[src/rtl/ctrl_pkg.sv]
// Shared encodings for the single-cycle RV32 control decoder: opcodes, mux selects, ALU ops.
// Latency: n/a (constants only). Backpressure: n/a.
// Holds a legality helper used by the sticky illegal-opcode flag.
package ctrl_pkg;

    localparam logic [6:0] OP_LW    = 7'b0000011;
    localparam logic [6:0] OP_SW    = 7'b0100011;
    localparam logic [6:0] OP_RTYPE = 7'b0110011;
    localparam logic [6:0] OP_BEQ   = 7'b1100011;
    localparam logic [6:0] OP_ITYPE = 7'b0010011;
    localparam logic [6:0] OP_JAL   = 7'b1101111;

    localparam logic [1:0] IMM_I = 2'b00;
    localparam logic [1:0] IMM_S = 2'b01;
    localparam logic [1:0] IMM_B = 2'b10;
    localparam logic [1:0] IMM_J = 2'b11;

    localparam logic [1:0] RES_ALU = 2'b00;
    localparam logic [1:0] RES_MEM = 2'b01;
    localparam logic [1:0] RES_PC4 = 2'b10;

    localparam logic [1:0] ALUOP_ADD   = 2'b00;
    localparam logic [1:0] ALUOP_SUB   = 2'b01;
    localparam logic [1:0] ALUOP_FUNCT = 2'b10;

    localparam logic [2:0] ALU_ADD = 3'b000;
    localparam logic [2:0] ALU_SUB = 3'b001;
    localparam logic [2:0] ALU_AND = 3'b010;
    localparam logic [2:0] ALU_OR  = 3'b011;
    localparam logic [2:0] ALU_SLT = 3'b101;

    function automatic logic is_legal_op(input logic [6:0] op);
        return (op == OP_LW)    || (op == OP_SW)    || (op == OP_RTYPE) ||
               (op == OP_BEQ)   || (op == OP_ITYPE) || (op == OP_JAL);
    endfunction

endpackage

[src/rtl/ctrl_alu_dec.sv]
// ALU operation decode from ALUOp, funct3 and funct7 / opcode bit 5.
// Latency: combinational, zero cycles. Backpressure: none.
// Subtract only for R-type funct3=000 with funct7 set; addi never subtracts.
module alu_dec
    import ctrl_pkg::*;
(
    input  logic       opb5,
    input  logic [2:0] funct3,
    input  logic       funct7,
    input  logic [1:0] ALUOp,
    output logic [2:0] ALUControl
);

    always_comb begin
        ALUControl = ALU_ADD;
        case (ALUOp)
            ALUOP_ADD: ALUControl = ALU_ADD;
            ALUOP_SUB: ALUControl = ALU_SUB;
            ALUOP_FUNCT: begin
                case (funct3)
                    3'b000:  ALUControl = (opb5 && funct7) ? ALU_SUB : ALU_ADD;
                    3'b010:  ALUControl = ALU_SLT;
                    3'b110:  ALUControl = ALU_OR;
                    3'b111:  ALUControl = ALU_AND;
                    default: ALUControl = ALU_ADD;
                endcase
            end
            default: ALUControl = ALU_ADD;
        endcase
    end

endmodule

[src/rtl/ctrl.sv]
// Single-cycle RV32 control unit: main decode, PC select, sticky Illegal flag (macro CTRL_ILLEGAL_EN).
// Latency: decode outputs combinational; Illegal registered on clk. Backpressure: none.
// Reset masks RegWrite/MemWrite/PCSrc so nothing architectural changes while rst is high.
module ctrl
    import ctrl_pkg::*;
(
    input  logic       clk,
    input  logic       rst,
    input  logic [6:0] op,
    input  logic [2:0] funct3,
    input  logic       funct7,
    input  logic       Zero,
    output logic       PCSrc,
    output logic       MemWrite,
    output logic       ALUSrc,
    output logic       RegWrite,
    output logic [1:0] ImmSrc,
    output logic [1:0] ResultSrc,
    output logic [2:0] ALUControl,
    output logic       Illegal
);

    logic       reg_write;
    logic       mem_write;
    logic       branch;
    logic       jump;
    logic [1:0] alu_op;

    always_comb begin
        reg_write = 1'b0;
        mem_write = 1'b0;
        branch    = 1'b0;
        jump      = 1'b0;
        alu_op    = ALUOP_ADD;
        ALUSrc    = 1'b0;
        ImmSrc    = IMM_I;
        ResultSrc = RES_ALU;
        case (op)
            OP_LW: begin
                reg_write = 1'b1;
                ALUSrc    = 1'b1;
                ResultSrc = RES_MEM;
            end
            OP_SW: begin
                ImmSrc    = IMM_S;
                ALUSrc    = 1'b1;
                mem_write = 1'b1;
            end
            OP_RTYPE: begin
                reg_write = 1'b1;
                alu_op    = ALUOP_FUNCT;
            end
            OP_BEQ: begin
                ImmSrc = IMM_B;
                branch = 1'b1;
                alu_op = ALUOP_SUB;
            end
            OP_ITYPE: begin
                reg_write = 1'b1;
                ALUSrc    = 1'b1;
                alu_op    = ALUOP_FUNCT;
            end
            OP_JAL: begin
                reg_write = 1'b1;
                ImmSrc    = IMM_J;
                ResultSrc = RES_PC4;
                jump      = 1'b1;
            end
            default: ;
        endcase
    end

    assign RegWrite = reg_write & ~rst;
    assign MemWrite = mem_write & ~rst;
    assign PCSrc    = ((branch & Zero) | jump) & ~rst;

    alu_dec u_alu_dec (
        .opb5       (op[5]),
        .funct3     (funct3),
        .funct7     (funct7),
        .ALUOp      (alu_op),
        .ALUControl (ALUControl)
    );

`ifdef CTRL_ILLEGAL_EN
    logic illegal_q;

    always_ff @(posedge clk) begin
        if (rst) begin
            illegal_q <= 1'b0;
        end else if (!is_legal_op(op)) begin
            illegal_q <= 1'b1;
        end
    end

    assign Illegal = illegal_q;
`else
    // Clock only feeds the optional flag; keep it visibly consumed when the flag is off.
    logic unused_clk;
    assign unused_clk = clk;
    assign Illegal    = 1'b0;
`endif

endmodule

[config.mk]
export PLATFORM = ihp-sg13g2
export DESIGN_NAME = ctrl
export DESIGN_NICKNAME = d
export VERILOG_FILES = /design/src/rtl/ctrl_pkg.sv /design/src/rtl/ctrl_alu_dec.sv /design/src/rtl/ctrl.sv
export SDC_FILE = /design/constraint.sdc
export NUM_CORES = 1
export LEC_CHECK = 0
export BUFFER_PORTS_ARGS = -buffer_cell sg13g2_buf_4
export CAP_MARGIN = 0
export CORE_AREA = 20 20 83 86
export DETAILED_ROUTE_END_ITERATION = 12
export DIE_AREA = 0 0 103 106
export GPL_TIMING_DRIVEN = 1
export MAX_ROUTING_LAYER = Metal4
export PLACE_DENSITY_LB_ADDON = 0.2
export SYNTH_ARGS = -nofsm -noshare
export SYNTH_HDL_FRONTEND = slang
export SYNTH_HIERARCHICAL = 1
export SYNTH_SLANG_ARGS = --single-unit
[constraint.sdc]
create_clock -name vclk -period 1.15
set_input_delay 0.1725 -clock vclk [all_inputs]
set_output_delay 0.1725 -clock vclk [all_outputs]
set_load 0.01 [all_outputs]
== After elaboration in Yosys (flattened, before gate mapping) ==
Index checks and enable logic that the tools add are counted.

* Register bits: 0
* Latch bits: 0
* RAM bits: 0
* Memory bits (read-only): 0
* Input bits: 14
* Output and inout port bits: 12
* Memories: 0

* Add/subtract/negate cells: 0
* Multiply operators: 0
* Divide/modulo/power cells: 0
* Order comparisons: 0
* Eq/ne operators: 11
* Shifts and indexed selects: 0
* Mux-type cells: 11
* Bitwise gates (word level): 6
* Reduce and logical (&&, ||, !) cells: 5

{| class="wikitable"
|+ Operators with widths
! operator !! count
|-
| $eq A7 B6 Y1 const B || 2
|-
| $eq A7 B7 Y1 const B || 2
|-
| $pmux W3 S4 || 1
|-
| $pmux W2 S2 || 2
|-
| $eq A7 B2 Y1 const B || 1
|-
| $eq A7 B5 Y1 const B || 1
|-
| $eq A3 B3 Y1 const B || 2
|-
| $mux W1 || 6
|-
| $pmux W2 S3 || 1
|-
| $pmux W3 S2 || 1
|-
| $and A1 B1 Y1 || 4
|-
| $reduce_or A4 Y1 || 1
|-
| $eq A3 B2 Y1 const B || 1
|-
| $logic_not A3 Y1 || 1
|-
| $reduce_or A3 Y1 || 1
|-
| $eq A2 B1 Y1 const B || 1
|-
| $eq A2 B2 Y1 const B || 1
|-
| $reduce_or A2 Y1 || 1
|-
| $logic_and A1 B1 Y1 || 1
|-
| $not A1 Y1 || 1
|-
| $or A1 B1 Y1 || 1
|}

== Depth between registers and ports, before layout ==
Gate-level depths: netlist (run 1).

* Word-level depth: 5
* Depth in mapped cells: 5
* Mapped depth without buffers: 5

== Hierarchy ==
The synthesis (run 1) kept the hierarchy.

{| class="wikitable"
|+ By module, submodules not included
! module !! instances !! cells each !! area each (µm²) !! sequential area each (µm²)
|-
| ctrl || 1 || 26 || 235.9 || 0.0
|-
| alu_dec || 1 || 9 || 87.1 || 0.0
|}

== Worst setup path after synthesis (run 1) ==
No wires, ideal clock.

* Path kind: input-to-output
* Start: in op[1]
* End: out ALUControl[0]
* Arrival: 749 ps
* Path slack: 229 ps
* Stages on the path: 5
* Path through: and2_2 nand3_1 nor3_1 or2_1 a221oi_1

* Longest elaborated chain between the ends: 5
* Elaborated cells on any way between the ends: 8
* Those cells by class: 5 x eq/ne; 2 x mux; 1 x reduce/logical

{| class="wikitable"
|+ Ends and longest elaborated chain
! item !! line !! RTL
|-
| start, declared || ctrl.sv:9 || <nowiki>input logic [6:0] op,</nowiki>
|-
| $eq A7 B5 Y1 or $eq A7 B6 Y1 (tied branches) || ctrl.sv:38 || <nowiki>case (op)</nowiki>
|-
| $reduce_or A2 Y1 (no source line) || -- ||
|-
| $pmux W2 S2 (*) || ctrl.sv:38 ||
|-
| via alu_op[0] || ctrl.sv:27 || <nowiki>logic [1:0] alu_op;</nowiki>
|-
| $eq A2 B2 Y1 or $eq A2 B1 Y1 (tied branches) || ctrl_alu_dec.sv:16 || <nowiki>case (ALUOp)</nowiki>
|-
| $pmux W3 S2 (*) || ctrl_alu_dec.sv:16 ||
|-
| end, declared || ctrl.sv:19 || <nowiki>output logic [2:0] ALUControl,</nowiki>
|}

The timed path passes the listed nets; every way through them passes the cells marked *.

== Worst setup path in the final report (run 1) ==
Same ends and word-level chain as after synthesis.

==> impl_results.md, run 1 <==
* Seq/Total Area, Yosys at 0%
* Hold Crit Endpoint: ALUControl[2]
* Pre-antenna DRT Iters at 3
* Die area at 10900 sq um
* Crit end category: output pin
* Ranking of synthesized cells by area: nor3_1 14%, nor2_1 13%, a21oi_1 11%
* Net load switching power at 0.0210 mW
* Fin crit period at 1.07 ns
* Fin Setup TNS at 0 ns
* Overall routing resource usage at 2.48%
* Routed len/inst at 23.0 um
* Hold Crit Start: funct3[0]
* Post-cts resize count at 0
* Comb pwr at 0.0536 mW
* Worst-Margin Slew at 0.134 ns
* Die Y-Extent at 106 um
* Residual DRC count at 0
* Filler cell count at 290
* MaxCap Viol Count at 0
* Via Count at 304
* Vias in the first global route at 327
* Syn nets at 49
* Row count at 16
* Worst Hold Class: in -> out
* WS Path Type: in -> out
* Effective utilization at floorplan at 8.56%
* Slew HR at 94.7%
* Mapped Avg Cell Area at 9.23 sq um
* Worst Hold Depth at 3
* Hpwl dp at 1360 um
* Switching share of power at 39.1%
* DRT antenna net count at 0
* Port bufs at 24
* Max-fanout violation count at 0
* Worst path arrival time at 0.89 ns
* Area Growth Syn to Fin at 117%
* Most common cell in the netlist: nor2_1
* RD Place Congestion at 0.645
* Post-synth cell types at 19
* Total gr overflow at 0
* Cts hold-fix bufs at 0
* Comb power frac at 99.7%
* Sequential Power Share at 0%
* Nets at 78
* Period utilisation layout at 92.7%
* Most instantiated cells after synthesis: 6 x nor2_1, 5 x nor3_1, 4 x a21oi_1
* Worst EP required at 0.98 ns
* Largest net degree at the start of global routing at 7
* Cell Area, Synth at 323 sq um
* Final count of hold timing violations at 0
* Pwr/cell area at 76.8 nW/um^2
* Reg area at 0 sq um
* Max Transition Viols Final at 0
* Post-Synthesis Cells at 35
* Initial antenna violation count at 0
* Postcts setup bufs at 0
* Status: completed
* First-pass GRT wire length at 2100 um
* RSZ-0062 raised after global routing: false
* Final Util at 18.6%
* Via/cell ratio at 4.90
* Setup violations, final at 0
* Cell accounting for the most synthesized area: nor3_1
* Io pins at 26
* Initial DRC count at 1
* P_leak at 195 nW
* Worst hold margin at 0.524 ns
* CP Max Fanout at 6
* Share of layout cells above drive strength 1 at 45.2%
* Ant diodes at 0
* Core Area at 3770 sq um
* Area occupied by multi-input gates at 305 sq um
* CP Launch Type: primary input
* Die Wd at 103 um
* Max Freq at 938 MHz
* Worst vdd ir at 387 uV
* CLK BUF at 0
* Seq_cells at 0
* Synth top area share at 14.0%
* Warnings from Yosys at 2
* Sequential Power at 0 mW
* Top Consumer: combinational cells
* Tapcells at 0
* DRT Wirelength at 1430 um
* Pint at 0.0326 mW
-- cell families after synthesis --
kind of cell           Yosys count  share of synthesized area [%]
buffers and inverters            3                           5.62
other                            1                           2.25
AO/OA/AOI/OAI                    5                           15.7
AND/OR/NAND/NOR                 26                           76.4
-- worst max-delay path, cell delays in order --
cell and delay (ns):
buf_4 0.06, and2_2 0.13, nand3_1 0.12, nor3_2 0.12, nor2_1 0.05, a221oi_1 0.10
buf_4 0.14
-- cell usage in the layout, fill, tap and decap left out, drive strengths merged --
cell type / netlist / routed
nand4: 1 / 1
nor3: 6 / 6
nor2b: 2 / 2
a21oi: 4 / 4
nand2: 2 / 2
nand2b: 1 / 1
buf: 1 / 28
nand3: 2 / 2
or2: 1 / 1
a221oi: 1 / 1
and2: 2 / 2
and3: 1 / 1
nor2: 6 / 6
inv: 2 / 2
tielo: 1 / 1
nand3b: 2 / 2
-- per-stage QoR --
stage | instance area (sq um) | std cells | power [mW] | setup WS, ns
3_5_place_dp | 693 | 62 | 0.0535 | 0.0231
3_3_place_gp | 693 | 62 | 0.0532 | 0.0262
2_1_floorplan | 323 | 35 | 0.0162 | 0.229
6_report | 700 | 62 | 0.0538 | 0.0834
4_1_cts | 693 | 62 | 0.0537 | 0.0231
5_1_grt | 700 | 62 | 0.0593 | 0.00372
-- power groups by stage --
stage	Sequential, mW	Combinational, mW	Clock [mW]
after global routing	0	0.0593	0
after global placement	0	0.0532	0
after floorplan	0	0.0162	0
after CTS	0	0.0537	0
after detailed placement	0	0.0535	0
-- worst max-delay path by stage --
| stage | end | startpoint | cells after the start |
|---|---|---|---|
| 3_5_place_dp | ALUControl[0] | op[1] | 7 |
| 5_1_grt | ALUControl[0] | op[1] | 7 |
| 3_3_place_gp | ALUControl[0] | op[1] | 7 |
| 2_1_floorplan | ALUControl[0] | op[1] | 5 |
| 4_1_cts | ALUControl[0] | op[1] | 7 |
| 6_report | ALUControl[0] | op[1] | 7 |
-- final cells by class --
cell class / count / share of cell area, %
Tie cell: 1 / 1.04
Timing Repair Buffer: 28 / 53.9
Multi-Input combinational cell: 31 / 43.5
Inverter: 2 / 1.55
-- metal layers --
layer   vias to the layer above  wire (um)  GRT usage (%)
Metal1                      174          -              -
Metal2                      130        710           4.09
Metal3                        0        715           3.09
Metal4                        0          0              0
Metal5                        -          0              -
Power figures use the tool's default switching activity.
==> run 2, diff against run 1 <==
SYNTH_HIERARCHICAL = not set   (was 1)
==> run 2 against run 1 <==
Combinational power up 4%; first-iteration DRC count increased to 19 times the previous value; global-route usage about the same; power rose by 3.4%; worst setup slack better by 0.11 ns; design area decreased by 2.8%; cell count fell by 4.8%; routed wire length shrank 0.21%; synthesized cell count up 2.9%; fmax up 11%; via count shrank 6.3%; critical endpoint is now ImmSrc[1].
==> impl_results.md, run 2 <==
* Most common cell after layout, fill and taps aside: buf_4
* Post-Synthesis Cells at 36
* Max Transition Viols Final at 0
* CP delay by family, top: simple AND/OR/NAND/NOR gates
* Hold Crit Endpoint: ALUControl[2]
* First-pass GRT wire length at 2200 um
* Filler cell count at 289
* Nets at 75
* Cts hold-fix bufs at 0
* Pwr/cell area at 81.8 nW/um^2
* Slew HR at 94.0%
* Initial antenna violation count at 0
* Sequential Power at 0 mW
* Port bufs at 24
* Core Area at 3770 sq um
* Effective utilization at floorplan at 8.99%
* RSZ-0062 raised after global routing: false
* Via Count at 285
* Die Y-Extent at 106 um
* Warnings from Yosys at 0
* Cell Area, Synth at 339 sq um
* Final count of hold timing violations at 0
* CLK BUF at 0
* Largest net degree at the start of global routing at 7
* Fin crit period at 0.958 ns
* Max-fanout violation count at 0
* Tapcells at 0
* Postcts setup bufs at 0
* Pre-antenna DRT Iters at 2
* Critical path, cell by cell: buf_4, nor2b_2, nand3_1, a21oi_1, buf_4
* Worst EP required at 0.98 ns
* Net load switching power at 0.0241 mW
* Ranking of synthesized cells by area: a21oi_1 16%, nor3_2 9.6%, nand2_1 8.6%
* Seq/Total Area, Yosys at 0%
* Die area at 10900 sq um
* Vias in the first global route at 328
* Total gr overflow at 0
* Critical path's slowest cell: nand3_1
* Cell accounting for the most synthesized area: a21oi_1
* Final Util at 18.0%
* Crit path largest cell delay at 0.16 ns
* Initial DRC count at 19
* Comb pwr at 0.0555 mW
* Cell mode on critical path: buf_4
* Io pins at 26
* Fin Setup TNS at 0 ns
* Residual DRC count at 0
* Most instantiated cells after synthesis: 6 x a21oi_1, 4 x nand2_1, 4 x nor2_1
* Most frequent cells in the layout: 24 x buf_4, 6 x a21oi_1, 4 x nand2_1, 4 x nor2_1, 3 x nor3_1
* Top Consumer: combinational cells
* Hpwl dp at 1340 um
* Area Growth Syn to Fin at 101%
* Routed len/inst at 24.1 um
* Switching share of power at 43.2%
* Syn nets at 50
* Post-cts resize count at 0
* Max Freq at 1040 MHz
* Crit end category: output pin
* Via/cell ratio at 4.83
* CP Launch Type: primary input
* Routed length on Metal4 at 0 um
* Ant diodes at 0
* Sequential Power Share at 0%
* Worst Hold Class: in -> out
* Routed wl Metal3 at 725 um
* Overall routing resource usage at 2.52%
* Routed length on Metal2 at 696 um
* Period utilisation layout at 83.3%
* Most common cell in the netlist: a21oi_1
* Mapped Avg Cell Area at 9.42 sq um
* Worst vdd ir at 189 uV
* P_leak at 196 nW
* Synth top area share at 16.0%
* Share of layout cells above drive strength 1 at 50.8%
* Row count at 16
* DRT antenna net count at 0
* Post-synth cell types at 17
* Worst path arrival time at 0.79 ns
* MaxCap Viol Count at 0
* Status: completed
* Hold Crit Start: funct3[2]
* Pint at 0.0314 mW
* Die Wd at 103 um
* WS Path Type: in -> out
* RD Place Congestion at 0.638
* Seq_cells at 0
* CP Max Fanout at 5
* Worst-Margin Slew at 0.151 ns
* Comb power frac at 99.7%
* Setup violations, final at 0
* Reg area at 0 sq um
* CP bufs+invs at 2
* Worst Hold Depth at 3
* DRT Wirelength at 1420 um
run 2: cell types whose count changed after synthesis, sizes merged, moves of 2 or more:
cell / change
nor2: -2
nand2: +3
nand3b: -2
a21oi: +2
run 2: worst max-delay path by stage:
| stage | start | end | slack [ns] | cells after the start |
|---|---|---|---|---|
| after floorplan | op[6] | ALUControl[1] | 0.42 | 3 |
| after global placement | op[5] | PCSrc | 0.19 | 5 |
| after detailed placement | op[6] | MemWrite | 0.19 | 5 |
| after CTS | op[5] | PCSrc | 0.18 | 5 |
| after global routing | op[5] | ImmSrc[1] | 0.11 | 5 |
| final | op[5] | ImmSrc[1] | 0.19 | 5 |
run 2: area by class of cell:
type / count / area, sq um / share of cell area, %
inverter: 2 / 10.9 / 1.60
multi-input combinational: 32 / 314 / 46.1
tie: 1 / 7.26 / 1.07
timing repair buffer: 24 / 348 / 51.2
run 2: logic make-up (layout without fill, tap and decap cells):
logic type	after synthesis	in the layout	share of synthesized area, %
AOI/OAI and AO/OA	7	7	18.7
other	1	1	2.14
buffers and inverters	3	26	5.35
and+or+nand+nor	25	25	73.8
run 2: per-stage QoR:
step	hold WS, ns	setup slack, ns	instance area [sq um]	std cells	power, mW
4_1_cts	0.524	0.185	680	59	0.0560
2_1_floorplan	0.374	0.423	339	36	0.0190
6_report	0.521	0.192	680	59	0.0556
3_5_place_dp	0.524	0.188	680	59	0.0560
5_1_grt	0.530	0.109	680	59	0.0614
3_3_place_gp	0.525	0.195	680	59	0.0559
run 2: power groups by stage:
stage | logic, mW | registers, mW | clock network (mW)
CTS | 0.0560 | 0 | 0
floorplan | 0.0190 | 0 | 0
global placement | 0.0559 | 0 | 0
global route | 0.0614 | 0 | 0
detailed placement | 0.0560 | 0 | 0
run 2: metal layers:
layer	global-route usage, %	part of all wire [%]	vias to the layer above
Metal1	-	-	169
Metal2	3.91	49	116
Metal3	3.32	51	0
Metal4	0	0	0
Metal5	-	0	-
==> run 3, diff against run 2 <==
clock period = 0.8 ns   (was 1.15 ns; I/O delays follow)
==> run 3 against run 2 <==
The run now ends with negative setup slack unresolved; flip-flop and latch count is the same; cell count grew 17%; via count increased by 13%; power rose by 110%; global-route usage rose by 0.15 points; critical path depth did not move; worst setup slack worse by 0.20 ns; sequential share of layout area unchanged; combinational power up 110%; hold slack lost 0.10 ns; first-iteration DRC count is 21% higher; largest cell class unchanged.
==> impl_results.md, run 3 (same netlist as run 2, synthesis figures left out) <==
* Status: finished with violations
* Failing checks: negative setup slack
* Vias in the first global route at 363
* Reg area at 0 sq um
* Via Count at 322
* Via/cell ratio at 4.67
* Die Wd at 103 um
* Final non-filler cell total at 69
* Most common cell after layout, fill and taps aside: buf_4
* CLK BUF at 0
* DRT Wirelength at 1530 um
* Effective utilization at floorplan at 8.99%
* Total gr overflow at 0
* Worst-Margin Slew at 0.152 ns
* Sequential Power at 0 mW
* Share of layout cells above drive strength 1 at 55.1%
* Pre-antenna DRT Iters at 4
* Die Y-Extent at 106 um
* Worst EP required at 0.68 ns
* CP Max Fanout at 5
* RSZ-0062 raised after global routing: true
* Worst vdd ir at 528 uV
* Worst path arrival time at 0.69 ns
* Slew HR at 93.9%
* Seq_cells at 0
* Port bufs at 24
* MaxCap Viol Count at 0
* Net load switching power at 0.0407 mW
* Die area at 10900 sq um
* Final WS setup at -0.00812 ns
* Largest net degree at the start of global routing at 7
* Max-fanout violation count at 0
* Final Util at 24.1%
* Comb power frac at 99.9%
* Cell count after placement at 66
* P_leak at 186 nW
* Initial DRC count at 23
* Core Area at 3770 sq um
* Most frequent cells in the layout: 18 x buf_4, 8 x buf_1, 4 x nor3_2, 4 x a21oi_1
* Tapcells at 0
* Final count of hold timing violations at 0
* Residual DRC count at 0
* RD Place Congestion at 0.634
* Max Freq at 1240 MHz
* Area occupied by multi-input gates at 347 sq um
* Overall routing resource usage at 2.67%
* Hpwl dp at 1390 um
* Period utilisation layout at 101%
* First-pass GRT wire length at 2330 um
* Ant diodes at 0
* Initial antenna violation count at 0
* Comb pwr at 0.119 mW
* Pwr/cell area at 132 nW/um^2
* Crit end category: output pin
* Io pins at 26
* Row count at 16
* Setup violations, final at 2
* Fin crit period at 0.808 ns
* Top Consumer: combinational cells
* DRT antenna net count at 0
* Worst Hold Class: in -> out
* CP Launch Type: primary input
* Nets at 85
* Switching share of power at 34.1%
* WS Path Type: in -> out
* Sequential Power Share at 0%
* Routed len/inst at 22.2 um
* Pint at 0.0786 mW
* Max Transition Viols Final at 0
* Worst Hold Depth at 3
* Cts hold-fix bufs at 0
* Area Growth Syn to Fin at 168%
* Filler cell count at 279
==> run 3: changes by cell type in the layout (fill, tap and decap cells not counted), sizes merged <==
cell / delta
buf: +10
==> run 3: through the flow <==
step	hold slack [ns]	power, mW	setup WS (ns)	setup TNS (ns)	area [sq um]
final	0.417	0.120	-0.00812	-0.0119	909
after global routing	0.425	0.129	-0.0570	-0.322	909
after CTS	0.418	0.106	-0.0196	-0.0494	815
after detailed placement	0.419	0.0880	-0.0433	-0.161	733
after global placement	0.419	0.0877	-0.0264	-0.0914	733
after floorplan	0.269	0.0274	0.178	0	339
==> run 3: area by class of cell <==
cell class,count,share of cell area [%]
repair buffers,34,59.9
tie cells,1,0.798
multi-input cells,32,38.1
inverters,2,1.20
==> run 3: path summary, 6_finish.rpt <==
kind | startpoint | to
worst max-delay path | op[3] | ALUControl[2]
worst min-delay path | funct3[2] | ALUControl[2]
==> run 3: routing by layer <==
metal | wire [um] | GRT usage, %
Metal2 | 777 | 4.51
Metal3 | 744 | 3.26
Metal4 | 11 | 0
Metal5 | 0 | -
==> run 3: worst max-delay path, cell delays in order <==
cell and delay, ns:
buf_16 0.06, nor3_2 0.12, nand2_2 0.13, nor4_2 0.14
buf_4 0.13
==> run 3: power by group through the flow <==
| stage | Combinational (mW) | Sequential [mW] | Clock, mW |
|---|---|---|---|
| after global placement | 0.0877 | 0 | 0 |
| after CTS | 0.106 | 0 | 0 |
| after global routing | 0.129 | 0 | 0 |
| after detailed placement | 0.0880 | 0 | 0 |
| after floorplan | 0.0274 | 0 | 0 |
==> run 3: what timing repair did <==
action                     CTS  global route
pin swaps                    6             9
gates resized for setup      6            10
setup buffers                2             2
setup endpoints to repair    8            10
